$ cat config.mk
export PLATFORM = asap7
export DESIGN_NAME = datainf_rr_arbiter
export DESIGN_NICKNAME = d
export VERILOG_FILES = /design/src/rtl/datainf_rr_arbiter.sv
export SDC_FILE = /design/constraint.sdc
export NUM_CORES = 1
export LEC_CHECK = 0
export BUFFER_PORTS_ARGS = -buffer_cell BUFx4_ASAP7_75t_R
export CAP_MARGIN = 20
export CORE_MARGIN = 1
export CORE_UTILIZATION = 45
export CORNER = TC
export CTS_CLUSTER_DIAMETER = 50
export CTS_CLUSTER_SIZE = 8
export DETAILED_ROUTE_END_ITERATION = 10
export GPL_ROUTABILITY_DRIVEN = 1
export PLACE_DENSITY_LB_ADDON = 0.1
export SKIP_CTS_REPAIR_TIMING = 1
export SYNTH_ARGS = -nofsm -noshare
export SYNTH_HDL_FRONTEND = slang
export SYNTH_SLANG_ARGS = --single-unit
$ cat constraint.sdc
# times in ps, capacitances in fF
create_clock -name clock -period 240 [get_ports clock]
set_input_delay 24 -clock clock [delete_from_list [all_inputs] [get_ports clock]]
set_output_delay 24 -clock clock [all_outputs]
set_load 5 [all_outputs]
$ cat src/rtl/datainf_rr_arbiter.sv
// datainf_rr_arbiter
// Round-robin merge of NUM valid/ready requester streams onto one registered
// downstream stream. A grant lasts up to BURST beats and always passes through
// one IDLE arbitration cycle before the next owner is chosen. Masked requesters
// are permanently ready and have their data silently discarded.

module datainf_rr_arbiter #(
  parameter int NUM   = 4,
  parameter int DSIZE = 8,
  parameter int BURST = 4
) (
  input  logic                     clock,
  input  logic                     rst,
  input  logic [NUM-1:0]           mask,
  input  logic [NUM-1:0]           s_valid,
  input  logic [NUM*DSIZE-1:0]     s_data,
  output logic [NUM-1:0]           s_ready,
  output logic                     m_valid,
  output logic [DSIZE-1:0]         m_data,
  input  logic                     m_ready,
  output logic [$clog2(NUM)-1:0]   grant_id,
  output logic                     busy
);

  localparam int GW = $clog2(NUM);
  localparam int CW = $clog2(BURST + 1);

  localparam logic [0:0] ST_IDLE = 1'b0;
  localparam logic [0:0] ST_BUSY = 1'b1;

  localparam logic [CW-1:0] LAST_BEAT  = CW'(BURST - 1);
  localparam logic [GW-1:0] RESET_LAST = GW'(NUM - 1);

  logic [0:0]       state;
  logic [GW-1:0]    last;
  logic [CW-1:0]    cnt;

  logic [NUM-1:0]   req;
  logic [GW-1:0]    cand;
  logic [GW-1:0]    pick;
  logic             found;

  logic             owner_valid;
  logic             owner_mask;
  logic [DSIZE-1:0] owner_data;
  logic             owner_ready;
  logic             xfer;
  logic             release_grant;

  assign req         = s_valid & ~mask;
  assign owner_ready = !m_valid || m_ready;
  assign xfer        = (state == ST_BUSY) && owner_valid && !owner_mask && owner_ready;
  assign release_grant = (state == ST_BUSY) &&
                         ((xfer && (cnt == LAST_BEAT)) || !owner_valid || owner_mask);
  assign busy        = (state == ST_BUSY);

  // Rotating-priority search: first active request after the previous owner
  always_comb begin
    pick  = '0;
    found = 1'b0;
    cand  = '0;
    for (int k = 1; k <= NUM; k++) begin
      cand = GW'((int'(last) + k) % NUM);
      if (!found && req[cand]) begin
        pick  = cand;
        found = 1'b1;
      end
    end
  end

  // Select the current owner's valid, mask and data lanes
  always_comb begin
    owner_valid = 1'b0;
    owner_mask  = 1'b0;
    owner_data  = '0;
    for (int i = 0; i < NUM; i++) begin
      if (grant_id == GW'(i)) begin
        owner_valid = s_valid[i];
        owner_mask  = mask[i];
        owner_data  = s_data[i*DSIZE +: DSIZE];
      end
    end
  end

  // Masked lanes always drain; only the unmasked owner sees the output slot
  always_comb begin
    s_ready = mask;
    for (int i = 0; i < NUM; i++) begin
      if ((state == ST_BUSY) && (grant_id == GW'(i)) && !mask[i]) begin
        s_ready[i] = owner_ready;
      end
    end
  end

  // Grant state machine: arbitrate in IDLE, count beats and release in BUSY
  always_ff @(posedge clock) begin
    if (rst) begin
      state    <= ST_IDLE;
      grant_id <= '0;
      last     <= RESET_LAST;
      cnt      <= '0;
    end else if (state == ST_IDLE) begin
      if (found) begin
        state    <= ST_BUSY;
        grant_id <= pick;
        cnt      <= '0;
      end
    end else begin
      if (xfer) begin
        cnt <= cnt + CW'(1);
      end
      if (release_grant) begin
        state <= ST_IDLE;
        last  <= grant_id;
      end
    end
  end

  // Registered output slot: load on transfer, empty when drained downstream
  always_ff @(posedge clock) begin
    if (rst) begin
      m_valid <= 1'b0;
      m_data  <= '0;
    end else if (xfer) begin
      m_valid <= 1'b1;
      m_data  <= owner_data;
    end else if (m_ready) begin
      m_valid <= 1'b0;
    end
  end

endmodule

==> results.cfg, run 1 <==
[synthesis]
avgSynthCellArea_um2 = 0.112
synth_top_area_share_pct = 25.3
synth_area_um2 = 19.6
synth_cell_types = 28
synth_area_leaders = DFFHQNx1 25%, OA211x2 15%, INVx1 8.7%
synth_nets = 218
ys_ff_latch = 17
seq_area_frac_synth_pct = 25.3
yosysWarnings = 1
synth.largest_area_cell = DFFHQNx1
syn_inst = 175

[critical_path]
worstSetupPathType = reg2out
endpoint = s_ready[0]
critPathMaxFanout = 3
critical_path_arrival_ps = 225
reg2reg_to = m_data[3]
regToRegSetupSlack_ps = -3
regToRegStartpoint = grant_id[0]
worstRegToRegCells = 7
setup.worst_path.start = m_valid
endpoint_kind = output port
worst_ep_required_time_ps = 216
crit_path_start_kind = register

[floorplan]
die_area_um2 = 73.9
die_w_um = 8.60
die_y_um = 8.60
num_rows = 24
start_util_pct = 46.2
core_um2 = 42.3
io_pins = 59

[final_layout]
final_cell_mix = 54 x BUFx4, 39 x INVx1, 25 x OA211x2
fin_area_um2 = 28.1
multi_input_comb_area_um2 = 11.8
final_common_cell = BUFx4
fin_nets = 287
area_delta_synth_final_pct = 43.7
n_antenna_cell = 0
fillers = 237
drive_gt1_share_pct = 48.6
regArea_um2 = 4.96

[grt]
grt_max_degree = 35
grt_overflow = 0
m4_usage_pct = 3.89
grt_first_pass_wirelength_um = 795
grt_usage_pct = 8.15
grt_util_m2_pct = 16.8
grt_pass1_vias = 1823
use_m3_pct = 15.3
grt-busiest-layer = M2

[clock_tree]
clkLatencyLatePin_ps = 45
cts.sinks = 17
clk_pin_slew_ps = 33
cts_buffers = 3
ctsRootBufferMaster = BUFx2
clockBufferDepth = 2
cts_tree = done
h-tree-depth = 1

[sta]
hold_violations = 0
whs_ps = 1.73
fin_crit_ps = 249
drv_slew = 0
setup_viol = 6
timing_worst_slew_pin_value_ps = 56.6
rsz0062_at_grt = true
period_share_pct = 104
fin_ws_ps = -9.23
max_slew_margin_pct = 82.3
fin_skew_ps = 3.71
clock.fmax_mhz = 4010

[drt]
routed_wl_um = 500
dr.pass1.iters = 3
drc = 0
postRouteAntennaNets = 0
drtIter0Drc = 34
num_vias = 1860
wl_per_cell_um = 1.72
routed_via_density = 6.39

[power]
ir_worst_vdd_mv = 2.19
p_leak_uw = 0.0270
powerDensity_nw_per_um2 = 9670

[placement]
dpl-instance-area_um2 = 27.2
io_buffers = 58
hpwl_um = 404
gp_congestion = 0.528
pre_cts_ws_ps = -21.9

[outcome]
violations = negative setup slack
status = finished, violations left

[flow_run]
maxCapViolations = 0

[worst_hold_path]
hold_class = in2reg
==> synthesized netlist by cell type (all sizes together) <==
cell,instances
INV,40
OA211,25
NAND2,18
DFFHQN,17
BUF,11
AOI211,9
AND4,8
AND2,6
AO21,6
AND3,4
OAI21,4
OR3,4
AOI21,3
NOR2,3
OA21,3
OR4,3
AO22,2
OAI22,2
OR2,2
AO32,1
AOI22,1
OA22,1
OA33,1
OR5,1
==> metrics by stage <==
stage	std cells	TNS (ps)	total power (uW)	utilization [%]
final	291	-40.6	272	66.5
after global placement	283	-88.9	210	64.2
after floorplan	175	-83.1	173	-
after global routing	291	-131	279	66.5
after CTS	287	-311	267	65.2
after detailed placement	283	-222	212	64.2
==> metal layers <==
metal | vias to the layer above | wire, um
M5 | 0 | 32
M1 | 748 | -
M7 | - | 0
M4 | 34 | 58
M6 | 0 | 0
M3 | 121 | 235
M2 | 957 | 174
==> how the worst min path moves through the flow <==
stage,from,end,slack (ps),depth (start not counted)
floorplan,rst,cnt[0],36,2
global placement,rst,m_valid,55,2
detailed placement,rst,m_valid,56,2
CTS,rst,m_valid,2,2
global route,rst,m_valid,0.3,2
finish,rst,m_valid,2,2
==> kinds of logic after synthesis <==
| logic type | after synthesis | share of synthesized area [%] |
|---|---|---|
| flops | 17 | 25.3 |
| buf+inv | 51 | 14.8 |
| simple gates | 49 | 22.9 |
| compound gates | 58 | 37.0 |
==> flip-flops by register name (all words and copies together) (netlist names) <==
name      cells
grant_id      2
m_data        8
busy          1
cnt           3
m_valid       1
last          2
==> cell type report <==
type | count | area share [%]
inverter | 40 | 6.58
sequential | 17 | 17.6
tap | 48 | 4.97
timing repair buffer | 74 | 27.3
clock buffer | 4 | 1.50
multi-input combinational | 108 | 42.1
==> where the power goes <==
| part | internal, uW | leakage, uW | total [uW] | switching (uW) |
|---|---|---|---|---|
| combinational | 60.9 | 0.0228 | 116 | 55.0 |
| clock | 30.3 | 0.000512 | 58.5 | 28.1 |
| sequential | 92.5 | 0.00377 | 97.6 | 5.08 |
| total | 184 | 0.0270 | 272 | 88.2 |
==> worst max-delay path, stage by stage (launching register included) <==
cell and delay (ps):
DFFHQNx1 61, NOR2x1 24, NOR2x1 21, AND2x2 27, AO21x1 23, BUFx6f 21
Power figures use the tool's default switching activity.
==> run 2: changes to the inputs <==
==> constraint.sdc (replaced) <==
# times in ps, capacitances in fF
create_clock -name clock -period 205 [get_ports clock]
set_input_delay 20.5 -clock clock [delete_from_list [all_inputs] [get_ports clock]]
set_output_delay 20.5 -clock clock [all_outputs]
set_load 5 [all_outputs]
==> results.cfg, run 2 (synthesis results as in run 1) <==
[drt]
routed_wl_um = 489
num_vias = 1909
drtIter0Drc = 35
drc = 0
route.m3.wl_um = 216
wl_m4_um = 51
postRouteAntennaNets = 0
wl_per_cell_um = 1.60
dr.pass1.iters = 2
wl_m2_um = 192
routed_via_density = 6.26
routed.top_layer = M5

[sta]
hold_violations = 0
whs_ps = 1.97
drv_slew = 0
period_share_pct = 121
fin_ws_ps = -42.5
timing_worst_slew_pin_value_ps = 59.1
rsz0062_at_grt = true
fin_skew_ps = 3.60
fin_crit_ps = 247
max_slew_margin_pct = 81.5
clock.fmax_mhz = 4040
setup_viol = 19

[clock_tree]
clk_pin_slew_ps = 29
cts.sinks = 17
clkLatencyLatePin_ps = 44
clockBufferDepth = 2
cts_tree = done
cts_buffers = 3
ctsRootBufferMaster = BUFx2
h-tree-depth = 1

[grt]
grt_pass1_vias = 1789
grt_max_degree = 35
grt_overflow = 0
grt_usage_pct = 7.91
grt_first_pass_wirelength_um = 775

[final_layout]
multi_input_comb_area_um2 = 11.9
final_cell_mix = 52 x BUFx4, 37 x INVx1, 25 x OA211x2
regArea_um2 = 4.96
fin_nets = 301
drive_gt1_share_pct = 53.3
stdcell_count = 305
largestRegisters = m_data x8, cnt x3
final_common_cell = BUFx4
largest-register = m_data
n_antenna_cell = 0
area_delta_synth_final_pct = 51.5
largest_reg_flops = 8
fillers = 248

[critical_path]
worstSetupPathType = reg2out
crit_path_start_kind = register
endpoint_kind = output port
critPathMaxFanout = 4
critical_path_arrival_ps = 227
worst_ep_required_time_ps = 185

[floorplan]
die_area_um2 = 73.9
start_util_pct = 46.2
die_w_um = 8.60
num_rows = 24
io_pins = 59
die_y_um = 8.60
core_um2 = 42.3

[flow_run]
maxCapViolations = 0

[outcome]
status = finished, violations left
violations = negative setup slack

[placement]
gp_congestion = 0.567
pre_cts_ws_ps = -48.2
hpwl_um = 405
io_buffers = 58
dp.cells = 295

[worst_hold_path]
hold_class = in2reg

[power]
powerDensity_nw_per_um2 = 10600
p_leak_uw = 0.0294
ir_worst_vdd_mv = 2.78
## run 2: changes by cell type in the layout (fill, tap and decap cells not counted), sizes merged
cell,change
BUF,+14
## run 2: layout make-up
type / count / share of cell area [%]
sequential: 17 / 16.7
timing repair buffer: 88 / 31.0
multi-input combinational: 108 / 40.2
tap: 48 / 4.72
inverter: 40 / 6.39
clock buffer: 4 / 0.983
## run 2: path summary, 6_finish.rpt
| path | from | end | slack (ps) | depth (start not counted) |
|---|---|---|---|---|
| max | m_valid | s_ready[2] | -42 | 5 |
| min | rst | m_valid | 2 | 2 |
| max reg2reg | grant_id[0] | m_data[6] | -37 | 6 |
| min reg2reg | m_data[5] | m_data[5] | 58 | 1 |
## run 2: metrics by stage
stage               setup TNS, ps  power (uW)  instance area, um2  utilization, %
floorplan                    -550         203                19.7               -
global placement             -537         255                28.4            67.0
detailed placement           -573         257                28.4            67.0
CTS                          -809         303                28.6            67.7
global route                 -701         323                29.7            70.0
finish                       -551         313                29.7            70.0
## run 2: layer usage
layer	GRT usage (%)	up-vias
M1	-	776
M2	17.7	980
M3	13.9	115
M4	3.73	38
M5	3.39	0
M6	0	0
M7	0	-
## run 2: power breakdown
group	switching (uW)	internal, uW	total (uW)
Sequential	5.74	108	114
Combinational	67.2	82.1	149
Clock	30.0	19.9	50.0
## run 2: critical path: stages (launching register included)
cell and delay (ps):
DFFHQNx1 60, NOR2x1 23, NOR2x1 24, AND2x2 29
AO21x2 25, BUFx6f 20
==> run 3: changes to the inputs <==
--- a/config.mk
+++ b/config.mk
@@ -7,8 +7,10 @@
 export LEC_CHECK = 0
 export BUFFER_PORTS_ARGS = -buffer_cell BUFx4_ASAP7_75t_R
 export CAP_MARGIN = 20
+export CELL_PAD_IN_SITES_DETAIL_PLACEMENT = 0
+export CELL_PAD_IN_SITES_GLOBAL_PLACEMENT = 1
 export CORE_MARGIN = 1
-export CORE_UTILIZATION = 45
+export CORE_UTILIZATION = 33
 export CORNER = TC
 export CTS_CLUSTER_DIAMETER = 50
 export CTS_CLUSTER_SIZE = 8
==> results.cfg, run 3 (synthesis results as in run 1) <==
[outcome]
status = finished, violations left
violations = negative setup slack

[final_layout]
drive_gt1_share_pct = 54.8
n_antenna_cell = 0
final_common_cell = BUFx4
largest_reg_flops = 8
largest-register = m_data
largestRegisters = m_data x8, cnt x3
final_cell_mix = 51 x BUFx4, 37 x INVx1, 30 x BUFx3
fin_nets = 307
area_delta_synth_final_pct = 55.5

[critical_path]
path_cells = BUFx6f > INVx8 > AND4x1 > OR4x2 > NAND2x1 > BUFx6f > AOI211x1
worst_ep_required_time_ps = 247
regToRegSetupSlack_ps = -41
worstSetupPathType = reg2reg
endpoint_kind = register
slowest_delay_ps = 63
cp_common_cell = BUFx6f
crit_path_top_delay_cell = DFFHQNx1
critPathMaxFanout = 11
critical_path_arrival_ps = 288
crit_path_start_kind = register

[drt]
routed_via_density = 6.21
dr.pass1.iters = 4
wl_m2_um = 194
drc = 0
route.m3.wl_um = 242
wl_m4_um = 43
wl_per_cell_um = 1.62
postRouteAntennaNets = 0
num_vias = 1981
routed.top_layer = M5
routed_wl_um = 517
drtIter0Drc = 18

[sta]
timing_worst_slew_pin_value_ps = 42.7
clock.fmax_mhz = 4060
fin_skew_ps = 4.37
drv_slew = 0
period_share_pct = 120
hold_violations = 0
fin_crit_ps = 246
max_slew_margin_pct = 86.6
rsz0062_at_grt = true
fin_ws_ps = -41.3
setup_viol = 19

[floorplan]
start_util_pct = 33.8
die_area_um2 = 94.1
core_um2 = 58.0
die_w_um = 9.70
num_rows = 28
die_y_um = 9.70
io_pins = 59

[grt]
grt_pass1_vias = 1945
grt_first_pass_wirelength_um = 852
grt_overflow = 0
grt_max_degree = 25
grt_usage_pct = 6.74

[power]
total_power_uw = 317
seqPwrFrac_pct = 36.1
clockPowerShare_pct = 16.3
combPwrFrac_pct = 47.5
intPower_uw = 212
p_leak_uw = 0.0303
ir_worst_vdd_mv = 2.47
powerDensity_nw_per_um2 = 10400
p_switching_uw = 106
swShare_pct = 33.3

[placement]
io_buffers = 58
gp_congestion = 0.517
hpwl_um = 431
pre_cts_ws_ps = -57.0

[flow_run]
maxCapViolations = 0

[clock_tree]
cts_buffers = 3
clockBufferDepth = 2
cts.sinks = 17
cts_tree = done
ctsRootBufferMaster = BUFx2
clkLatencyLatePin_ps = 45
h-tree-depth = 1
clk_pin_slew_ps = 32

[worst_hold_path]
hold_class = in2reg
[run 3: changes by cell type in the layout (fill, tap and decap cells not counted)]
cell,change
AND2x2,-2
AND2x4,+2
BUFx2,+1
BUFx3,+7
BUFx4,-1
BUFx4f,+1
BUFx6f,-2
INVx2,+1
INVx3,-1
NAND2x1,+1
NAND2x2,-1
NOR2x1,-2
NOR2x2,+2
[run 3: path summary, 6_finish.rpt]
kind               startpoint  cells after the start         to
setup / recovery  grant_id[0]                      7  m_data[1]
hold / removal        m_ready                      4    m_valid
setup reg to reg  grant_id[0]                      7  m_data[1]
hold reg to reg     m_data[0]                      1  m_data[0]
[run 3: final cells by class]
| cell class | instances | area, um2 |
|---|---|---|
| Clock buffer | 4 | 0.292 |
| Tap cell | 56 | 1.63 |
| Fill cell | 348 | 27.5 |
| Sequential cell | 17 | 4.96 |
| Multi-Input combinational cell | 108 | 12.1 |
| Inverter | 40 | 1.88 |
| Timing Repair Buffer | 94 | 9.59 |
[run 3: worst max-delay path: cells and delay by family, from the launching register on]
family	cells	cell delay [ps]
AO/OA/AOI/OAI	1	20
buffers and inverters	3	61
flip-flops	1	63
AND/OR/NAND/NOR	3	98
[run 3: routing by layer]
metal | up-vias | GRT usage, %
M5 | 0 | 3.08
M1 | 788 | -
M3 | 104 | 13.2
M2 | 1050 | 13.6
M4 | 39 | 2.91
M6 | 0 | 0
M7 | - | 0
[run 3: power groups by stage]
stage	registers (uW)	clock network (uW)	logic, uW
global route	115	54.8	157
CTS	114	52.3	141
global placement	118	0	140
finish	115	51.8	151
detailed placement	118	0	141
floorplan	117	0	85.5
[run 3: metrics by stage]
| step | setup TNS [ps] | instance area, um2 | std cells | utilization, % | hold WS [ps] |
|---|---|---|---|---|---|
| after floorplan | -550 | 19.7 | 175 | - | 32.9 |
| after global placement | -640 | 29.0 | 309 | 50.0 | 51.8 |
| after detailed placement | -711 | 29.0 | 309 | 50.0 | 52.4 |
| after CTS | -979 | 29.3 | 313 | 50.5 | -2.07 |
| after global routing | -813 | 30.5 | 319 | 52.5 | 10.6 |
| final | -692 | 30.5 | 319 | 52.5 | 11.7 |
